This design was run with a modified .lib file in place of the original IHP SG13G2 PDK's. Gate delays, capacitances and power were changed (see the excerpt below), so these are not the results of the original IHP SG13G2. The PDK's .lef, .gds and wire RC files are unchanged.

File: src/rtl/beep_pattern_gen_pkg.sv
// Shared definitions for the beep pattern generator: state encoding,
// default timing constants and the phase-counter width helper.
package beep_pattern_gen_pkg;

    localparam logic [19:0] DEF_ON_CNT  = 20'd4;
    localparam logic [19:0] DEF_OFF_CNT = 20'd3;
    localparam int          DEF_NUM_W   = 4;

    typedef enum logic [1:0] {
        ST_IDLE = 2'd0,
        ST_ON   = 2'd1,
        ST_OFF  = 2'd2
    } state_t;

    // Phase counter width: clog2(max(on, off)) + 1.
    function automatic int phase_width(input logic [19:0] a, input logic [19:0] b);
        logic [19:0] m;
        m = (a > b) ? a : b;
        return $clog2(m) + 1;
    endfunction

endpackage

File: src/rtl/beep_pattern_gen_phase_timer.sv
// Loadable down-counter with a terminal-count flag. A load starts a phase
// of (load value + 1) cycles; tc_o is high in the last cycle of the phase.
module beep_pattern_gen_phase_timer #(
    parameter int W = 3
) (
    input  logic         clk_i,
    input  logic         rst_i,
    input  logic         clear_i,
    input  logic         load_i,
    input  logic [W-1:0] load_val_i,
    output logic         tc_o
);

    logic [W-1:0] cnt_q;
    logic [W-1:0] cnt_d;

    // Next count: clear beats load, load beats the decrement, hold at zero.
    always_comb begin
        cnt_d = cnt_q;
        if (clear_i) begin
            cnt_d = '0;
        end else if (load_i) begin
            cnt_d = load_val_i;
        end else if (cnt_q != '0) begin
            cnt_d = cnt_q - W'(1);
        end
    end

    // Counter register with synchronous reset.
    always_ff @(posedge clk_i) begin
        if (rst_i) begin
            cnt_q <= '0;
        end else begin
            cnt_q <= cnt_d;
        end
    end

    assign tc_o = (cnt_q == '0);

endmodule

File: src/rtl/beep_pattern_gen.sv
// Burst pulse generator: an accepted start produces num pulses of ON_CNT
// high cycles separated by OFF_CNT low cycles, then a one-cycle done.
// Handshake: start/num are taken only in IDLE (busy=0); stop aborts any
// burst without done; all outputs are registered.
module beep_pattern_gen
    import beep_pattern_gen_pkg::*;
#(
    parameter logic [19:0] ON_CNT  = DEF_ON_CNT,
    parameter logic [19:0] OFF_CNT = DEF_OFF_CNT,
    parameter int          NUM_W   = DEF_NUM_W
) (
    input  logic             clk,
    input  logic             rst,
    input  logic             start,
    input  logic [NUM_W-1:0] num,
    input  logic             stop,
    output logic             busy,
    output logic             beep_out,
    output logic             done,
    output logic [1:0]       state_dbg
);

    localparam int PW = phase_width(ON_CNT, OFF_CNT);
    localparam logic [PW-1:0] ON_LOAD  = PW'(ON_CNT - 20'd1);
    localparam logic [PW-1:0] OFF_LOAD = PW'(OFF_CNT - 20'd1);

    state_t           state_q;
    logic [NUM_W-1:0] rem_q;
    logic             busy_q;
    logic             beep_q;
    logic             done_q;

    logic             tmr_load;
    logic             tmr_clear;
    logic [PW-1:0]    tmr_val;
    logic             tmr_tc;

    // Timer control: reload on every phase entry, clear on abort or burst end.
    always_comb begin
        tmr_load  = 1'b0;
        tmr_clear = stop;
        tmr_val   = ON_LOAD;
        case (state_q)
            ST_IDLE: begin
                if (!stop && start && (num != '0)) begin
                    tmr_load = 1'b1;
                end
            end
            ST_ON: begin
                if (!stop && tmr_tc) begin
                    if (rem_q > NUM_W'(1)) begin
                        tmr_load = 1'b1;
                        tmr_val  = OFF_LOAD;
                    end else begin
                        tmr_clear = 1'b1;
                    end
                end
            end
            ST_OFF: begin
                if (!stop && tmr_tc) begin
                    tmr_load = 1'b1;
                end
            end
            default: tmr_clear = 1'b1;
        endcase
    end

    beep_pattern_gen_phase_timer #(
        .W(PW)
    ) u_phase_timer (
        .clk_i      (clk),
        .rst_i      (rst),
        .clear_i    (tmr_clear),
        .load_i     (tmr_load),
        .load_val_i (tmr_val),
        .tc_o       (tmr_tc)
    );

    // Burst FSM with registered busy/beep/done; stop wins over start.
    always_ff @(posedge clk) begin
        if (rst) begin
            state_q <= ST_IDLE;
            rem_q   <= '0;
            busy_q  <= 1'b0;
            beep_q  <= 1'b0;
            done_q  <= 1'b0;
        end else begin
            done_q <= 1'b0;
            case (state_q)
                ST_IDLE: begin
                    if (!stop && start) begin
                        if (num != '0) begin
                            state_q <= ST_ON;
                            rem_q   <= num;
                            busy_q  <= 1'b1;
                            beep_q  <= 1'b1;
                        end else begin
                            done_q <= 1'b1;
                        end
                    end
                end
                ST_ON: begin
                    if (stop) begin
                        state_q <= ST_IDLE;
                        rem_q   <= '0;
                        busy_q  <= 1'b0;
                        beep_q  <= 1'b0;
                    end else if (tmr_tc) begin
                        beep_q <= 1'b0;
                        if (rem_q > NUM_W'(1)) begin
                            state_q <= ST_OFF;
                            rem_q   <= rem_q - NUM_W'(1);
                        end else begin
                            state_q <= ST_IDLE;
                            rem_q   <= '0;
                            busy_q  <= 1'b0;
                            done_q  <= 1'b1;
                        end
                    end
                end
                ST_OFF: begin
                    if (stop) begin
                        state_q <= ST_IDLE;
                        rem_q   <= '0;
                        busy_q  <= 1'b0;
                        beep_q  <= 1'b0;
                    end else if (tmr_tc) begin
                        state_q <= ST_ON;
                        beep_q  <= 1'b1;
                    end
                end
                default: begin
                    state_q <= ST_IDLE;
                    rem_q   <= '0;
                    busy_q  <= 1'b0;
                    beep_q  <= 1'b0;
                end
            endcase
        end
    end

    assign busy      = busy_q;
    assign beep_out  = beep_q;
    assign done      = done_q;
    assign state_dbg = state_q;

endmodule

File: config.mk
export PLATFORM = ihp-sg13g2
export DESIGN_NAME = beep_pattern_gen
export DESIGN_NICKNAME = d
export VERILOG_FILES = /design/src/rtl/beep_pattern_gen_pkg.sv /design/src/rtl/beep_pattern_gen_phase_timer.sv /design/src/rtl/beep_pattern_gen.sv
export SDC_FILE = /design/constraint.sdc
export NUM_CORES = 1
export LEC_CHECK = 0
export ABC_CLOCK_PERIOD_IN_PS = 4100
export BUFFER_PORTS_ARGS = -buffer_cell sg13g2_buf_2
export CELL_PAD_IN_SITES_DETAIL_PLACEMENT = 0
export CELL_PAD_IN_SITES_GLOBAL_PLACEMENT = 2
export CORE_MARGIN = 25
export CORE_UTILIZATION = 30
export CTS_CLUSTER_SIZE = 8
export DETAILED_ROUTE_END_ITERATION = 10
export LIB_FILES = /design/modified/sg13g2_stdcell_typ_1p20V_25C.lib
export PLACE_DENSITY_LB_ADDON = 0.1
export SLEW_MARGIN = 20
export SYNTH_ARGS = -nofsm -noshare
export SYNTH_HDL_FRONTEND = slang
export SYNTH_SLANG_ARGS = --single-unit
File: constraint.sdc
create_clock -name clk -period 4.1 [get_ports clk]
set_clock_uncertainty 0.2 [all_clocks]
set_input_delay 0.41 -clock clk [delete_from_list [all_inputs] [get_ports clk]]
set_output_delay 0.41 -clock clk [all_outputs]
set_load 0.05 [all_outputs]
File: ihp-sg13g2_excerpts/config.mk
# Some lines of ihp-sg13g2/config.mk
# A value set with ?= is a default, which the design's own settings replace.
export DONT_USE_CELLS += \
sg13g2_lgcp_1 \
sg13g2_sighold \
sg13g2_slgcp_1 \
sg13g2_dfrbp_2
export IO_PLACER_V ?= Metal2
export IO_PLACER_H ?= Metal3
export MIN_ROUTING_LAYER    ?= Metal2
export MAX_ROUTING_LAYER    ?= Metal5
File: ihp-sg13g2_excerpts/tech.lef
# Some lines of ihp-sg13g2/lef/sg13g2_tech.lef
LAYER Metal1
  TYPE ROUTING ;
  DIRECTION HORIZONTAL ;
  PITCH 0.42 ;
  WIDTH 0.16 ;
END Metal1
LAYER Metal2
  TYPE ROUTING ;
  DIRECTION VERTICAL ;
  PITCH 0.48 ;
  WIDTH 0.20 ;
END Metal2
LAYER Metal3
  TYPE ROUTING ;
  DIRECTION HORIZONTAL ;
  PITCH 0.42 ;
  WIDTH 0.20 ;
END Metal3
LAYER Metal4
  TYPE ROUTING ;
  DIRECTION VERTICAL ;
  PITCH 0.48 ;
  WIDTH 0.20 ;
END Metal4
LAYER Metal5
  TYPE ROUTING ;
  DIRECTION HORIZONTAL ;
  PITCH 0.42 ;
  WIDTH 0.20 ;
END Metal5
# Some lines of ihp-sg13g2/lef/sg13g2_stdcell.lef
SITE CoreSite
  CLASS CORE ;
  SIZE 0.48 BY 3.78 ;
END CoreSite
File: ihp-sg13g2_excerpts/setRC.tcl
# Some lines of ihp-sg13g2/setRC.tcl
# Resistance in kohm and capacitance in pF, per um of wire. Final timing uses extracted values instead.
set_layer_rc -layer Metal2 -resistance 2.53519E-03 -capacitance 1.69121E-04
set_layer_rc -layer Metal3 -resistance 1.54329E-03 -capacitance 1.82832E-04
set_layer_rc -layer Metal4 -resistance 6.31424E-04 -capacitance 1.66454E-04
set_layer_rc -layer Metal5 -resistance 6.84051E-04 -capacitance 8.57431E-05
set_wire_rc -signal -resistance 2.07259E-03 -capacitance 1.73072E-04
set_wire_rc -clock -resistance 2.48603E-03 -capacitance 1.44812E-04
File: ihp-sg13g2_excerpts/modified/cells.lib
/* Modified .lib (not the original IHP SG13G2 values) */
/* Excerpt of the modified library that the flow read. Cells: for some kinds of gate, the type with
   the most instances after synthesis of run 1. Some cells of the worst setup path after layout of
   run 1 are included. Delay tables are given for some arcs of that path, cut to the rows and
   columns near its slews and loads. Of an arc's conditions, only those that set its delay on the
   path are kept. Further tables are examples, with their first few index points only. Everything
   else is left out. */
/* /design/modified/sg13g2_stdcell_typ_1p20V_25C.lib (modified) */
library (sg13g2_stdcell_typ_1p20V_25C) {
  delay_model : table_lookup;
  capacitive_load_unit (1,pf);
  leakage_power_unit : "1pW";
  time_unit : "1ns";
  voltage_unit : "1V";
  nom_voltage : 1.2;
  power_lut_template (POWER_7x7ds1) {
    variable_1 : input_transition_time;
    variable_2 : total_output_net_capacitance;
  }
  lu_table_template (TIMING_DELAY_7x7ds1) {
    variable_1 : input_net_transition;
    variable_2 : total_output_net_capacitance;
  }
  power_lut_template (passive_POWER_7x1ds1) {
    variable_1 : input_transition_time;
  }
  cell (sg13g2_a21oi_1) {
    area : 9.072;
    cell_leakage_power : 147.675;
    pin (Y) {
      direction : "output";
      function : "!((A1*A2)+B1)";
      timing () {
        related_pin : "A1";
        timing_sense : negative_unate;
        timing_type : combinational;
        cell_rise (TIMING_DELAY_7x7ds1) {
          index_1 ("0.0186, 0.0966");
          index_2 ("0.001, 0.0234, 0.039");
          values ( \
            "0.0633288, 0.241249, 0.362794", \
            "0.0980745, 0.285069, 0.407186" \
          );
        }
      }
      internal_power () {
        related_pin : "B1";
        rise_power (POWER_7x7ds1) {
          index_1 ("0.0186, 0.0966, 0.174");
          index_2 ("0.001, 0.0234");
          values ( \
            "0.00196225, 0.00235377", \
            "0.00191024, 0.00213601", \
            "0.00204499, 0.00206903" \
          );
        }
      }
    }
    pin (A1) {
      direction : "input";
      capacitance : 0.00271253;
      rise_capacitance : 0.00268733;
      fall_capacitance : 0.00273773;
    }
    pin (A2) {
      direction : "input";
      capacitance : 0.00274454;
      rise_capacitance : 0.00278624;
      fall_capacitance : 0.00270284;
    }
    pin (B1) {
      direction : "input";
      capacitance : 0.00259046;
      rise_capacitance : 0.00265392;
      fall_capacitance : 0.00252701;
    }
  }
  cell (sg13g2_and2_1) {
    area : 9.072;
    cell_leakage_power : 178.893;
    pin (X) {
      direction : "output";
      function : "(A*B)";
      timing () {
        related_pin : "B";
        timing_sense : positive_unate;
        timing_type : combinational;
        cell_fall (TIMING_DELAY_7x7ds1) {
          index_1 ("0.0966, 0.174, 0.3294");
          index_2 ("0.001, 0.0234");
          values ( \
            "0.191811, 0.305383", \
            "0.238098, 0.354326", \
            "0.303798, 0.426877" \
          );
        }
      }
    }
    pin (A) {
      direction : "input";
      capacitance : 0.00180522;
      rise_capacitance : 0.0018065;
      fall_capacitance : 0.00180393;
    }
    pin (B) {
      direction : "input";
      capacitance : 0.00180065;
      rise_capacitance : 0.00183854;
      fall_capacitance : 0.00176275;
    }
  }
  cell (sg13g2_buf_1) {
    area : 7.2576;
    pin (X) {
      direction : "output";
      function : "A";
      timing () {
        related_pin : "A";
        timing_sense : positive_unate;
        timing_type : combinational;
        cell_rise (TIMING_DELAY_7x7ds1) {
          index_1 ("0.0186, 0.0966, 0.174");
          index_2 ("0.001, 0.0234, 0.039");
          values ( \
            "0.0680902, 0.157982, 0.217681", \
            "0.113675, 0.204442, 0.264239", \
            "0.14219, 0.233967, 0.29365" \
          );
        }
      }
    }
    pin (A) {
      direction : "input";
      capacitance : 0.00233129;
      rise_capacitance : 0.00236151;
      fall_capacitance : 0.00230107;
    }
  }
  cell (sg13g2_buf_4) {
    area : 14.5152;
    cell_leakage_power : 330.607;
    pin (X) {
      direction : "output";
      function : "A";
    }
    pin (A) {
      direction : "input";
      capacitance : 0.00381321;
      rise_capacitance : 0.00397498;
      fall_capacitance : 0.00365146;
    }
  }
  cell (sg13g2_dfrbpq_1) {
    area : 48.9888;
    cell_leakage_power : 561.568;
    pin (Q) {
      direction : "output";
      function : "IQ";
      timing () {
        related_pin : "CLK";
        timing_sense : non_unate;
        timing_type : rising_edge;
        cell_rise (TIMING_DELAY_7x7ds1) {
          index_1 ("0.0186, 0.0966");
          index_2 ("0.001, 0.0234");
          values ( \
            "0.181322, 0.257005", \
            "0.224904, 0.301254" \
          );
        }
      }
    }
    pin (CLK) {
      direction : "input";
      capacitance : 0.00285277;
      rise_capacitance : 0.00305843;
      fall_capacitance : 0.00261283;
      internal_power () {
        rise_power (passive_POWER_7x1ds1) {
          index_1 ("0.0186, 0.0966, 0.174");
          values ( \
            "0.00817463, 0.00788877, 0.00790831" \
          );
        }
      }
    }
    pin (D) {
      direction : "input";
      capacitance : 0.00146221;
      rise_capacitance : 0.00145182;
      fall_capacitance : 0.00147261;
    }
    pin (RESET_B) {
      direction : "input";
      capacitance : 0.00523926;
      rise_capacitance : 0.00524949;
      fall_capacitance : 0.00523073;
    }
    ff (IQ,IQN) {
      clear : "RESET_B'";
      clocked_on : "CLK";
      next_state : "D";
    }
  }
  cell (sg13g2_inv_1) {
    area : 5.4432;
    cell_leakage_power : 49.1425;
    pin (Y) {
      direction : "output";
      function : "!(A)";
      timing () {
        related_pin : "A";
        timing_sense : negative_unate;
        timing_type : combinational;
        cell_rise (TIMING_DELAY_7x7ds1) {
          index_1 ("0.0186, 0.0966");
          index_2 ("0.001, 0.0234, 0.039");
          values ( \
            "0.0232381, 0.0959335, 0.144795", \
            "0.0450117, 0.143938, 0.194746" \
          );
        }
      }
    }
    pin (A) {
      direction : "input";
      capacitance : 0.00232263;
      rise_capacitance : 0.00236455;
      fall_capacitance : 0.00228073;
    }
  }
  cell (sg13g2_nand2_1) {
    area : 7.2576;
    cell_leakage_power : 123.493;
    pin (Y) {
      direction : "output";
      function : "!(A*B)";
    }
    pin (A) {
      direction : "input";
      capacitance : 0.00204901;
      rise_capacitance : 0.00207862;
      fall_capacitance : 0.0020194;
    }
    pin (B) {
      direction : "input";
      capacitance : 0.00211447;
      rise_capacitance : 0.00219818;
      fall_capacitance : 0.00203074;
    }
  }
  cell (sg13g2_nand3b_1) {
    area : 12.7008;
    pin (Y) {
      direction : "output";
      function : "!(!A_N*B*C)";
      timing () {
        related_pin : "B";
        timing_sense : negative_unate;
        timing_type : combinational;
        cell_fall (TIMING_DELAY_7x7ds1) {
          index_1 ("0.0186, 0.0966, 0.174, 0.3294");
          index_2 ("0.001, 0.0234, 0.039");
          values ( \
            "0.0612923, 0.209738, 0.311462", \
            "0.0883204, 0.246274, 0.348502", \
            "0.106837, 0.280174, 0.384287", \
            "0.132203, 0.338685, 0.45069" \
          );
        }
      }
    }
    pin (A_N) {
      direction : "input";
      capacitance : 0.00157802;
      rise_capacitance : 0.00159929;
      fall_capacitance : 0.00155674;
    }
    pin (B) {
      direction : "input";
      capacitance : 0.00211089;
      rise_capacitance : 0.00218594;
      fall_capacitance : 0.00203584;
    }
    pin (C) {
      direction : "input";
      capacitance : 0.00212279;
      rise_capacitance : 0.00220892;
      fall_capacitance : 0.00203666;
    }
  }
  cell (sg13g2_nor3_1) {
    area : 9.072;
    cell_leakage_power : 133.118;
    pin (Y) {
      direction : "output";
      function : "!(A+B+C)";
    }
    pin (A) {
      direction : "input";
      capacitance : 0.00264966;
      rise_capacitance : 0.00261371;
      fall_capacitance : 0.0026856;
    }
    pin (B) {
      direction : "input";
      capacitance : 0.00265959;
      rise_capacitance : 0.00265113;
      fall_capacitance : 0.00266805;
    }
    pin (C) {
      direction : "input";
      capacitance : 0.00255091;
      rise_capacitance : 0.00261904;
      fall_capacitance : 0.00248278;
    }
  }
  cell (sg13g2_nor3_2) {
    area : 16.3296;
    pin (Y) {
      direction : "output";
      function : "!(A+B+C)";
      timing () {
        related_pin : "B";
        timing_sense : negative_unate;
        timing_type : combinational;
        cell_rise (TIMING_DELAY_7x7ds1) {
          index_1 ("0.0186, 0.0966, 0.174");
          index_2 ("0.001, 0.0468");
          values ( \
            "0.128101, 0.533402", \
            "0.176702, 0.591006", \
            "0.205534, 0.642856" \
          );
        }
      }
    }
    pin (A) {
      direction : "input";
      capacitance : 0.00506853;
      rise_capacitance : 0.00501064;
      fall_capacitance : 0.00512641;
    }
    pin (B) {
      direction : "input";
      capacitance : 0.00506158;
      rise_capacitance : 0.00506013;
      fall_capacitance : 0.00506303;
    }
    pin (C) {
      direction : "input";
      capacitance : 0.00490323;
      rise_capacitance : 0.00505397;
      fall_capacitance : 0.00475248;
    }
  }
  cell (sg13g2_o21ai_1) {
    area : 9.072;
    cell_leakage_power : 176.03;
    pin (Y) {
      direction : "output";
      function : "!((A1+A2)*B1)";
      timing () {
        related_pin : "B1";
        timing_sense : negative_unate;
        timing_type : combinational;
        when : "(!A1 * A2)";
        cell_rise (TIMING_DELAY_7x7ds1) {
          index_1 ("0.0966, 0.174, 0.3294");
          index_2 ("0.001, 0.0234, 0.039");
          values ( \
            "0.0739882, 0.217939, 0.297008", \
            "0.0925182, 0.271506, 0.357051", \
            "0.118781, 0.357532, 0.461659" \
          );
        }
      }
      internal_power () {
        related_pin : "B1";
        rise_power (POWER_7x7ds1) {
          index_1 ("0.0186, 0.0966, 0.174");
          index_2 ("0.001, 0.0234, 0.039");
          values ( \
            "0.00193328, 0.00251954, 0.00251084", \
            "0.0017582, 0.0022501, 0.00229459", \
            "0.00192746, 0.00208497, 0.00224063" \
          );
        }
      }
    }
    pin (A1) {
      direction : "input";
      capacitance : 0.00279839;
      rise_capacitance : 0.00287527;
      fall_capacitance : 0.0027215;
    }
    pin (A2) {
      direction : "input";
      capacitance : 0.0027727;
      rise_capacitance : 0.00292786;
      fall_capacitance : 0.00261754;
    }
    pin (B1) {
      direction : "input";
      capacitance : 0.00266399;
      rise_capacitance : 0.00273868;
      fall_capacitance : 0.0025893;
    }
  }
  cell (sg13g2_or3_2) {
    area : 14.5152;
    cell_leakage_power : 230.02;
    pin (X) {
      direction : "output";
      function : "(A+B+C)";
      timing () {
        related_pin : "A";
        timing_sense : positive_unate;
        timing_type : combinational;
        cell_rise (TIMING_DELAY_7x7ds1) {
          index_1 ("0.0186, 0.0966");
          index_2 ("0.001, 0.0468, 0.078");
          values ( \
            "0.123618, 0.245889, 0.318808", \
            "0.196287, 0.319731, 0.392439" \
          );
        }
      }
    }
    pin (A) {
      direction : "input";
      capacitance : 0.00253398;
      rise_capacitance : 0.0025421;
      fall_capacitance : 0.00252584;
    }
    pin (B) {
      direction : "input";
      capacitance : 0.00247111;
      rise_capacitance : 0.0025052;
      fall_capacitance : 0.00243701;
    }
    pin (C) {
      direction : "input";
      capacitance : 0.00234878;
      rise_capacitance : 0.0024451;
      fall_capacitance : 0.00225245;
    }
  }
  cell (sg13g2_tiehi) {
    area : 7.2576;
    cell_leakage_power : 90.0025;
    pin (L_HI) {
      direction : "output";
      function : "1";
    }
  }
}
# results with the modified .lib
# [Use of the excerpt's cells after synthesis of run 1]
[synth_cells_by_type] lib_cell="dfrbpq_1" n=11 total_area_um2=538.9
[synth_cells_by_type] lib_cell="o21ai_1" n=9 total_area_um2=81.6
[synth_cells_by_type] lib_cell="a21oi_1" n=8 total_area_um2=72.6
[synth_cells_by_type] lib_cell="nor3_1" n=6 total_area_um2=54.4
[synth_cells_by_type] lib_cell="nand2_1" n=4 total_area_um2=29.0
[synth_cells_by_type] lib_cell="nor3_2" n=3 total_area_um2=49.0
[synth_cells_by_type] lib_cell="and2_1" n=3 total_area_um2=27.2
[synth_cells_by_type] lib_cell="inv_1" n=3 total_area_um2=16.3
[synth_cells_by_type] lib_cell="or3_2" n=2 total_area_um2=29.0
[synth_cells_by_type] lib_cell="buf_4" n=1 total_area_um2=14.5
[synth_cells_by_type] lib_cell="nand3b_1" n=1 total_area_um2=12.7
[synth_cells_by_type] lib_cell="buf_1" n=1 total_area_um2=7.3
[synth_cells_by_type] lib_cell="tiehi" n=1 total_area_um2=7.3
[synth_cells_by_type] lib_cell="other types (10)" n=20 total_area_um2=221.2
[synth_cells_by_type] lib_cell="total" n=73 total_area_um2=1161.1

# [Worst setup path after layout of run 1, arc by arc]
# Loads are pin plus wire capacitance. Wire resistance can move a delay away from a plain table lookup.
[layout_path_start] path_type="reg2reg" launch_clk_at_ns=0.2284
[layout_path_arcs] lib_cell="dfrbpq_1" arc="CLK -> Q" edge_in_out="rise -> rise" input_wire_delay_ns=0.0000 input_transition_ns=0.0844 fanout=5 output_load_pF=0.0178 cell_delay_ns=0.2752 out_arrival_ns=0.5036
[layout_path_arcs] lib_cell="buf_1" arc="A -> X" edge_in_out="rise -> rise" input_wire_delay_ns=0.0001 input_transition_ns=0.0929 fanout=7 output_load_pF=0.0252 cell_delay_ns=0.2091 out_arrival_ns=0.7128
[layout_path_arcs] lib_cell="nor2_1" arc="A -> Y" edge_in_out="rise -> fall" input_wire_delay_ns=0.0002 input_transition_ns=0.1494 fanout=5 output_load_pF=0.0225 cell_delay_ns=0.2844 out_arrival_ns=0.9975
[layout_path_arcs] lib_cell="o21ai_1" arc="B1 -> Y" edge_in_out="fall -> rise" input_wire_delay_ns=0.0002 input_transition_ns=0.2139 fanout=1 output_load_pF=0.0032 cell_delay_ns=0.1186 out_arrival_ns=1.1163
[layout_path_arcs] lib_cell="nand3b_1" arc="B -> Y" edge_in_out="rise -> fall" input_wire_delay_ns=0.0000 input_transition_ns=0.1121 fanout=8 output_load_pF=0.0327 cell_delay_ns=0.3141 out_arrival_ns=1.4305
[layout_path_arcs] lib_cell="and2_1" arc="B -> X" edge_in_out="fall -> fall" input_wire_delay_ns=0.0006 input_transition_ns=0.3138 fanout=1 output_load_pF=0.0057 cell_delay_ns=0.3226 out_arrival_ns=1.7537
[layout_path_arcs] lib_cell="nor3_2" arc="B -> Y" edge_in_out="fall -> rise" input_wire_delay_ns=0.0000 input_transition_ns=0.0721 fanout=1 output_load_pF=0.0018 cell_delay_ns=0.1686 out_arrival_ns=1.9224
[layout_capture] arrival_time_ns=1.9224 required_ns=3.9651 setup_slack_ns=2.0427

# results with the modified .lib
==> out/results.txt, run 1 <==
result of the run -> complete, no violations
pins over their fanout limit -> 0
antenna viol nets, final -> 0
final non-filler cell total -> 98
utilization of the core after routing -> 0.367
path category of the worst min-delay check -> register to register
starting density of the core -> 0.313
Post-Syn Area per Cell -> 15.9 um2
ranking of synthesized cells by instance count -> 11 x dfrbpq_1, 9 x o21ai_1, 8 x a21oi_1
number of cells upsized or downsized after cts -> 0
cell type with the largest total area after synthesis -> dfrbpq_1
buffers inserted during post-CTS setup optimization -> 0
total negative setup slack -> 0 ns
Placed Cells incl. Taps -> 94
synthesized instance count -> 73
slew at the pin closest to its max-slew limit -> 0.545 ns
routed wire length -> 2.17 mm
vias in the first global route -> 628
number of violations of the max-capacitance limit -> 0
number of antenna violations at the first check in global routing -> 0
row count -> 16
commonest register cell after synthesis -> dfrbpq_1
pin count of the biggest net entering global routing -> 9
arrival time reported for the critical path endpoint -> 1.92 ns
hold_buf cts -> 0
total clock buffers created by CTS -> 3
proportion of netlist area held by the largest area contributor -> 0.464
Post-Place Worst Slack -> 2.01 ns
clock insertion delay at the later pin of the skew report -> 0.23 ns
share of the yosys chip area belonging to registers -> 0.464
most common cell in the netlist -> dfrbpq_1
critical path startpoint category -> register
final cycle utilization of the critical path -> 0.502
leakage -> 0.222 uW
routed length on Metal3 -> 992 um
Iter 0 DRT Violations -> 20
wire per inst -> 22.2 um
classification of the worst setup path -> register to register
HP Start -> busy
setup violation total in the final timing report -> 0
number of nets in the layout -> 107
crit path capture type -> register
TritonRoute pass-1 iters -> 2
pwr dens -> 134 nW/um2
routability congestion estimate -> 0.487
FF-to-FF End -> rem_q[0]
minimum period implied by the final worst setup slack -> 2.06 ns
Total GRT Usage -> 0.0261
Achievable Freq -> 486 MHz
crit path max fanout -> 8
number of remaining DRC errors -> 0
Reg2Reg Depth -> 6
start point of the critical path -> beep_out
RSZ-0062 raised after global routing -> no
number of synthesized register bits -> 11
top cells by area in the synthesized netlist -> dfrbpq_1 46%, o21ai_1 7.0%, a21oi_1 6.3%
wire length of the first global-routing pass -> 3.59 mm
num tapcells -> 0
Metal4 Wirelength -> 0 um
Boundary Pins -> 13
RR Startpoint -> beep_out
Via-to-Cell Ratio -> 5.83
IR Drop Worst-Case VDD -> 0.725 mV
die area -> 12,600 um2
final-layout worst hold slack -> 0.214 ns
number of sinks driven by the clock tree -> 11
share of final-layout standard cells stronger than drive strength 1 -> 0.245
overflow left after global routing -> 0
wire length on Metal2 -> 1.18 mm
Setup WS post-layout -> 2.04 ns
r2r setup slk -> 2.04 ns
endpoints failing hold -> 0
hold path endpoint -> busy
number of port buffers -> 12
Clock transition at path regs -> 0.09 ns
Die Y-Extent -> 112 um
Final HPWL DP -> 1.73 mm
Data required, critical path -> 3.97 ns
CTS tree -> built
CTS Root Buffer Type -> buf_2
number of H-tree levels -> 1
Hold Path Cell Cnt -> 2
horizontal die dimension -> 112 um
ANT cells -> 0
standard cell core area -> 3720 um2
vias -> 571
distinct cell type count after synthesis -> 23
Post-Syn Area -> 1160 um2
Pins Over Slew Limit -> 0
buffers from clock root to sink, at most -> 2
max_slew headroom -> 0.783
Area Growth Syn to Fin -> 17.5%
Yosys warnings -> 1
## kinds of logic after synthesis
| kind of cell | share of synthesized area |
|---|---|
| buffers and inverters | 0.0328 |
| flip-flops | 0.464 |
| AO/OA/AOI/OAI | 0.186 |
| AND/OR/NAND/NOR | 0.311 |
| other | 0.00625 |
## worst max path at each step
stage | endpoint
after floorplan | u_phase_timer.cnt_q[1]
after CTS | rem_q[0]
final | rem_q[0]
after global placement | rem_q[0]
after global routing | u_phase_timer.cnt_q[1]
after detailed placement | rem_q[0]
## registers in the layout, indices dropped and copies added, names as in the netlist
signal               count
beep_out                 1
busy                     1
done                     1
rem_q                    4
state_dbg                1
u_phase_timer.cnt_q      3
## worst max-delay path, stage by stage (launching register included)
cell and delay, ns:
dfrbpq_1 0.28, buf_1 0.21, nor2_1 0.28, o21ai_1 0.12, nand3b_1 0.31, and2_1 0.32
nor3_2 0.17
## metrics by stage
step,instance area (um2),power (uW)
finish,1360,183
global route,1360,195
CTS,1360,186
detailed placement,1330,142
global placement,1330,143
floorplan,1230,133
## power by group
group	switching [uW]	internal [uW]
Sequential	2.35	110
Clock	22.2	22.2
Combinational	15.6	10.7
## cells in the final DEF (no fill, tap or decap)
cell / n
a22oi_1: 3
nand3b_1: 1
buf_1: 1
dfrbpq_1: 11
tiehi: 11
a221oi_1: 2
inv_1: 3
buf_2: 16
nor4_1: 2
or4_1: 1
nand2b_1: 3
or2_2: 2
or3_1: 1
nor3_2: 3
nand2_1: 4
a21oi_1: 8
nor3_1: 6
nor2_1: 3
o21ai_1: 9
nor2b_1: 2
or3_2: 2
nor4_2: 1
and2_1: 3
## layout make-up
type / instances / area (um2)
Clock buffer: 4 / 36.3
Fill cell: 266 / 2350
Inverter: 3 / 16.3
Multi-Input combinational cell: 56 / 577
Sequential cell: 11 / 539
Tie cell: 11 / 79.8
Timing Repair Buffer: 13 / 116
## routing by layer
| layer | track usage | share of wire | vias up |
|---|---|---|---|
| Metal5 | 0 | 0 | - |
| Metal4 | 0 | 0 | 0 |
| Metal3 | 0.0412 | 0.46 | 0 |
| Metal2 | 0.0660 | 0.54 | 258 |
| Metal1 | - | - | 313 |
No activity file was read; power rests on OpenSTA's default activity.
==> run 2, diff against run 1 <==
--- a/config.mk
+++ b/config.mk
@@ -5,7 +5,7 @@
 export SDC_FILE = /design/constraint.sdc
 export NUM_CORES = 1
 export LEC_CHECK = 0
-export ABC_CLOCK_PERIOD_IN_PS = 4100
+export ABC_CLOCK_PERIOD_IN_PS = 2150
 export BUFFER_PORTS_ARGS = -buffer_cell sg13g2_buf_2
 export CELL_PAD_IN_SITES_DETAIL_PLACEMENT = 0
 export CELL_PAD_IN_SITES_GLOBAL_PLACEMENT = 2
==> constraint.sdc (replaced) <==
create_clock -name clk -period 2.15 [get_ports clk]
set_clock_uncertainty 0.2 [all_clocks]
set_input_delay 0.215 -clock clk [delete_from_list [all_inputs] [get_ports clk]]
set_output_delay 0.215 -clock clk [all_outputs]
set_load 0.05 [all_outputs]
# results with the modified .lib
==> out/results.txt, run 2 (same netlist as run 1, synthesis figures left out) <==
result of the run -> complete, no violations
number of flip-flops under the largest register name -> 4 (unchanged)
hold path endpoint -> state_dbg[1]
clock insertion delay at the later pin of the skew report -> 0.25 ns (+0.02 ns)
crit path max fanout -> 6 (-2)
number of H-tree levels -> 1 (unchanged)
path category of the worst min-delay check -> input pin to register
critical path startpoint category -> register
Data required, critical path -> 2.06 ns (-1.91 ns)
starting density of the core -> 0.313 (unchanged)
DR top layer -> Metal4
Clock transition at path regs -> 0.11 ns (+0.02 ns)
number of port buffers -> 12 (unchanged)
Internal Pwr Total -> 274 uW (+91%)
Reg2Reg Depth -> 5 (-1)
vias -> 602 (+5.4%)
switching power -> 83.5 uW (+110%)
clock network fraction of total power -> 0.255 (+0.012)
number of violations of the max-capacitance limit -> 0 (unchanged)
leakage -> 0.223 uW (+0.52%)
pins over their fanout limit -> 0 (unchanged)
registers with the most flip-flops -> rem_q x4, u_phase_timer.cnt_q x3
Metal4 Wirelength -> 36 um (+36 um)
Final HPWL DP -> 1.91 mm (+10%)
TritonRoute pass-1 iters -> 4 (+2)
CTS tree -> built
Iter 0 DRT Violations -> 58 (+190%)
hold_buf cts -> 0 (unchanged)
total negative setup slack -> 0 ns (unchanged)
buffers from clock root to sink, at most -> 2 (unchanged)
wire length of the first global-routing pass -> 3.77 mm (+5.2%)
share of final-layout standard cells stronger than drive strength 1 -> 0.233 (-0.0119)
setup violation total in the final timing report -> 0 (unchanged)
num tapcells -> 0 (unchanged)
endpoints failing hold -> 0 (unchanged)
buffers inserted during post-CTS setup optimization -> 0 (unchanged)
most common cell after layout, fill and taps aside -> buf_2
max_slew headroom -> 0.786 (+0.00368)
Die Y-Extent -> 112 um (unchanged)
routability congestion estimate -> 0.487 (+0.18%)
power consumption -> 358 uW (+95%)
highest-count cells in the layout ignoring fill and taps -> 16 x buf_2, 11 x dfrbpq_1, 11 x tiehi, 9 x o21ai_1, 8 x a21oi_1
Total GRT Usage -> 0.0282 (+0.00215)
RR Startpoint -> rem_q[1]
RSZ-0062 raised after global routing -> no
minimum period implied by the final worst setup slack -> 1.85 ns (-0.211 ns)
row count -> 16 (unchanged)
Achievable Freq -> 542 MHz (+11%)
Pins Over Slew Limit -> 0 (unchanged)
FF-to-FF End -> u_phase_timer.cnt_q[1]
number of nets in the layout -> 112 (+4.7%)
die area -> 12,600 um2 (unchanged)
utilization of the core after routing -> 0.377 (+0.00976)
crit path capture type -> register
horizontal die dimension -> 112 um (unchanged)
number of sinks driven by the clock tree -> 11 (unchanged)
pin count of the biggest net entering global routing -> 9 (unchanged)
combinational share of power -> 0.147 (+0.003)
final cycle utilization of the critical path -> 0.859 (+0.357)
classification of the worst setup path -> register to register
Area Growth Syn to Fin -> 20.6%
standard cell core area -> 3720 um2 (unchanged)
count of fill cells added during filler insertion -> 245 (-7.9%)
IR Drop Worst-Case VDD -> 1.24 mV (+71%)
wire length on Metal2 -> 1.32 mm (+12%)
vias in the first global route -> 600 (-4.5%)
number of remaining DRC errors -> 0 (unchanged)
CTS Root Buffer Type -> buf_2
Hold Path Cell Cnt -> 2 (unchanged)
Via-to-Cell Ratio -> 5.84 (+0.31%)
HP Start -> rst
pwr dens -> 255 nW/um2 (+90%)
routed length on Metal3 -> 970 um (-2.2%)
cell area after layout -> 1400 um2 (+2.7%)
r2r setup slk -> 0.30 ns (-1.74 ns)
most flop-heavy register -> rem_q
number of antenna violations at the first check in global routing -> 0 (unchanged)
slew at the pin closest to its max-slew limit -> 0.536 ns (-0.00923 ns)
instance area after placement -> 1360 um2 (+2.7%)
ANT cells -> 0 (unchanged)
overflow left after global routing -> 0 (unchanged)
antenna viol nets, final -> 0 (unchanged)
total clock buffers created by CTS -> 3 (unchanged)
sequential share of power -> 0.599 (-0.014)
arrival time reported for the critical path endpoint -> 1.75 ns (-0.17 ns)
routed wire length -> 2.33 mm (+7.4%)
wire per inst -> 22.6 um (+2.2%)
number of cells upsized or downsized after cts -> 0 (unchanged)
Boundary Pins -> 13 (unchanged)
switching portion of total power -> 0.233 (+0.0146)
-- run 2: cell count changes in the layout (fill, tap and decap cells not counted), sizes merged --
cell	change
buf	+5
-- run 2: per-stage QoR --
stage | setup WS (ns) | std cells | hold slack, ns
6_report | 0.304 | 103 | 0.00662
5_1_grt | 0.116 | 103 | 0.0000181
4_1_cts | 0.305 | 103 | 0.00477
3_5_place_dp | 0.236 | 99 | 0.191
3_3_place_gp | 0.211 | 99 | 0.196
2_1_floorplan | 0.303 | 83 | 0.0809
-- run 2: final cells by class --
cell class / instances / area (um2) / area share
repair buffers: 18 / 152 / 0.109
clock buffers: 4 / 36.3 / 0.0259
flip-flops and latches: 11 / 539 / 0.385
tie cells: 11 / 79.8 / 0.0570
multi-input cells: 56 / 577 / 0.412
inverters: 3 / 16.3 / 0.0117
-- run 2: critical path: stages (launching register included) --
cell	delay, ns
dfrbpq_1	0.27
nor3_1	0.35
nor3_2	0.29
nor3_1	0.26
or3_2	0.26
a21oi_1	0.08
-- run 2: how the worst max path moves through the flow --
stage,end,slack [ns],from,depth (start not counted)
floorplan,u_phase_timer.cnt_q[1],0.30,beep_out,5
global placement,busy,0.21,num[1],7
detailed placement,rem_q[2],0.24,num[1],7
CTS,u_phase_timer.cnt_q[1],0.31,rem_q[1],5
global route,rem_q[1],0.12,beep_out,6
finish,u_phase_timer.cnt_q[1],0.30,rem_q[1],5
-- run 2: power groups by stage --
| stage | clock network, uW | registers (uW) | logic (uW) |
|---|---|---|---|
| floorplan | 0 | 223 | 30.8 |
| global placement | 0 | 220 | 53.7 |
| detailed placement | 0 | 220 | 52.3 |
| CTS | 96.0 | 214 | 52.6 |
| global route | 105 | 215 | 59.9 |
| finish | 91.0 | 214 | 52.5 |
-- run 2: metal layers --
layer	up-vias	track usage
Metal5	-	0
Metal4	0	0
Metal3	10	0.0406
Metal2	268	0.0767
Metal1	324	-
==> run 3, diff against run 2 <==
--- a/config.mk
+++ b/config.mk
@@ -5,16 +5,18 @@
 export SDC_FILE = /design/constraint.sdc
 export NUM_CORES = 1
 export LEC_CHECK = 0
-export ABC_CLOCK_PERIOD_IN_PS = 2150
+export ABC_CLOCK_PERIOD_IN_PS = 2100
 export BUFFER_PORTS_ARGS = -buffer_cell sg13g2_buf_2
 export CELL_PAD_IN_SITES_DETAIL_PLACEMENT = 0
 export CELL_PAD_IN_SITES_GLOBAL_PLACEMENT = 2
 export CORE_MARGIN = 25
 export CORE_UTILIZATION = 30
+export CTS_BUF_LIST = sg13g2_buf_8
 export CTS_CLUSTER_SIZE = 8
 export DETAILED_ROUTE_END_ITERATION = 10
 export LIB_FILES = /design/modified/sg13g2_stdcell_typ_1p20V_25C.lib
 export PLACE_DENSITY_LB_ADDON = 0.1
+export SETUP_SLACK_MARGIN = 0.05
 export SLEW_MARGIN = 20
 export SYNTH_ARGS = -nofsm -noshare
 export SYNTH_HDL_FRONTEND = slang
==> constraint.sdc (replaced) <==
create_clock -name clk -period 2.1 [get_ports clk]
set_clock_uncertainty 0.2 [all_clocks]
set_input_delay 0.21 -clock clk [delete_from_list [all_inputs] [get_ports clk]]
set_output_delay 0.21 -clock clk [all_outputs]
set_load 0.05 [all_outputs]
# results with the modified .lib
==> out/results.txt, run 3 (same netlist as run 1, synthesis figures left out) <==
final non-filler cell total -> 103 (unchanged)
most flop-heavy register -> rem_q
result of the run -> complete, no violations
number of violations of the max-capacitance limit -> 0 (unchanged)
minimum period implied by the final worst setup slack -> 1.82 ns (-0.0262 ns)
max_slew headroom -> 0.779 (-0.00693)
utilization of the core after routing -> 0.388 (+0.0107)
die area -> 12,600 um2 (unchanged)
pwr dens -> 318 nW/um2 (+25%)
TritonRoute pass-1 iters -> 4 (unchanged)
Hold Path Cell Cnt -> 2 (unchanged)
Data required, critical path -> 1.93 ns (-0.13 ns)
total negative setup slack -> 0 ns (unchanged)
routed wire length -> 2.35 mm (+0.69%)
slew at the pin closest to its max-slew limit -> 0.553 ns (+0.0174 ns)
Iter 0 DRT Violations -> 50 (-14%)
final cycle utilization of the critical path -> 0.867 (+0.00794)
number of flip-flops under the largest register name -> 4 (unchanged)
leakage -> 0.220 uW (-1.3%)
ANT cells -> 0 (unchanged)
starting density of the core -> 0.313 (unchanged)
power consumption -> 458 uW (+28%)
sequential cell area -> 539 um2 (unchanged)
Reg2Reg Depth -> 6 (+1)
Area Growth Syn to Fin -> 24.1%
IR Drop Worst-Case VDD -> 3.34 mV (+170%)
wire length on Metal2 -> 1.35 mm (+2.3%)
CTS Root Buffer Type -> buf_8
routed length on Metal3 -> 959 um (-1.1%)
standard cell core area -> 3720 um2 (unchanged)
RSZ-0062 raised after global routing -> no
Via-to-Cell Ratio -> 5.84 (unchanged)
antenna viol nets, final -> 0 (unchanged)
number of nets in the layout -> 112 (unchanged)
arrival time reported for the critical path endpoint -> 1.65 ns (-0.10 ns)
path category of the worst min-delay check -> input pin to register
endpoints failing hold -> 0 (unchanged)
pin count of the biggest net entering global routing -> 9 (unchanged)
buffers inserted during post-CTS setup optimization -> 0 (unchanged)
routability congestion estimate -> 0.487 (unchanged)
clock insertion delay at the later pin of the skew report -> 0.18 ns (-0.07 ns)
Metal4 Wirelength -> 34 um (-5.6%)
wire length of the first global-routing pass -> 3.81 mm (+0.95%)
Boundary Pins -> 13 (unchanged)
number of port buffers -> 12 (unchanged)
instance area after placement -> 1360 um2 (unchanged)
total clock buffers created by CTS -> 3 (unchanged)
number of cells upsized or downsized after cts -> 0 (unchanged)
CTS tree -> built
cell area after layout -> 1440 um2 (+2.8%)
buffers from clock root to sink, at most -> 2 (unchanged)
number of sinks driven by the clock tree -> 11 (unchanged)
crit path max fanout -> 6 (unchanged)
critical path startpoint category -> register
vias in the first global route -> 608 (+1.3%)
share of final-layout standard cells stronger than drive strength 1 -> 0.223 (-0.00971)
most common cell after layout, fill and taps aside -> buf_2
Die Y-Extent -> 112 um (unchanged)
Clock transition at path regs -> 0.04 ns (-0.07 ns)
wire per inst -> 22.8 um (+0.69%)
footprint of the multi-input gates -> 577 um2 (unchanged)
Achievable Freq -> 550 MHz (+1.4%)
Placed Cells incl. Taps -> 99 (unchanged)
pins over their fanout limit -> 0 (unchanged)
hold_buf cts -> 0 (unchanged)
num tapcells -> 0 (unchanged)
setup violation total in the final timing report -> 0 (unchanged)
classification of the worst setup path -> register to register
count of fill cells added during filler insertion -> 244 (-0.41%)
row count -> 16 (unchanged)
crit path capture type -> register
Pins Over Slew Limit -> 0 (unchanged)
number of antenna violations at the first check in global routing -> 0 (unchanged)
Total GRT Usage -> 0.0280 (-0.000165)
overflow left after global routing -> 0 (unchanged)
horizontal die dimension -> 112 um (unchanged)
number of H-tree levels -> 1 (unchanged)
highest-count cells in the layout ignoring fill and taps -> 12 x buf_2, 11 x dfrbpq_1, 11 x tiehi, 9 x o21ai_1, 8 x a21oi_1
vias -> 602 (unchanged)
number of remaining DRC errors -> 0 (unchanged)
Final HPWL DP -> 1.91 mm (unchanged)
registers with the most flip-flops -> rem_q x4, u_phase_timer.cnt_q x3
==> run 3: cell count changes in the layout (fill, tap and decap cells not counted), sizes merged <==
cell	before	now
buf	22	21
inv	3	4
==> run 3: routing by layer <==
| layer | GRT usage | vias to the layer above | share of wire |
|---|---|---|---|
| Metal3 | 0.0406 | 11 | 0.41 |
| Metal5 | 0 | - | 0 |
| Metal2 | 0.0759 | 266 | 0.58 |
| Metal1 | - | 325 | - |
| Metal4 | 0 | 0 | 0.014 |
==> run 3: power by group <==
part | total, uW | internal [uW] | switching, uW
sequential | 222 | 218 | 4.69
combinational | 53.9 | 22.4 | 31.5
clock | 182 | 124 | 58.0
==> run 3: worst paths after layout <==
check | startpoint | endpoint | slack [ns]
setup reg to reg | rem_q[1] | rem_q[2] | 0.28
hold / removal | rst | state_dbg[1] | 0.09
hold reg to reg | rem_q[3] | rem_q[3] | 0.21
setup / recovery | rem_q[1] | rem_q[2] | 0.28
==> run 3: critical path, stage by stage (launching register included) <==
cell	delay [ns]
dfrbpq_1	0.24
nor3_1	0.16
nor3_2	0.38
buf_1	0.23
a22oi_1	0.09
or2_2	0.27
a21oi_1	0.10
==> run 3: area by class of cell <==
type                    instances  share of cell area
repair buffers                 18               0.106
clock inverters                 1             0.00378
clock buffers                   3              0.0491
multi-input cells              56               0.401
tie cells                      11              0.0554
flip-flops and latches         11               0.374
inverters                       3              0.0113
==> run 3: per-stage QoR <==
stage | setup slack, ns | hold WS (ns)
after floorplan | 0.253 | 0.0759
after global placement | 0.166 | 0.196
after detailed placement | 0.191 | 0.191
after CTS | 0.283 | 0.0891
after global routing | 0.0919 | 0.109
final | 0.280 | 0.0891
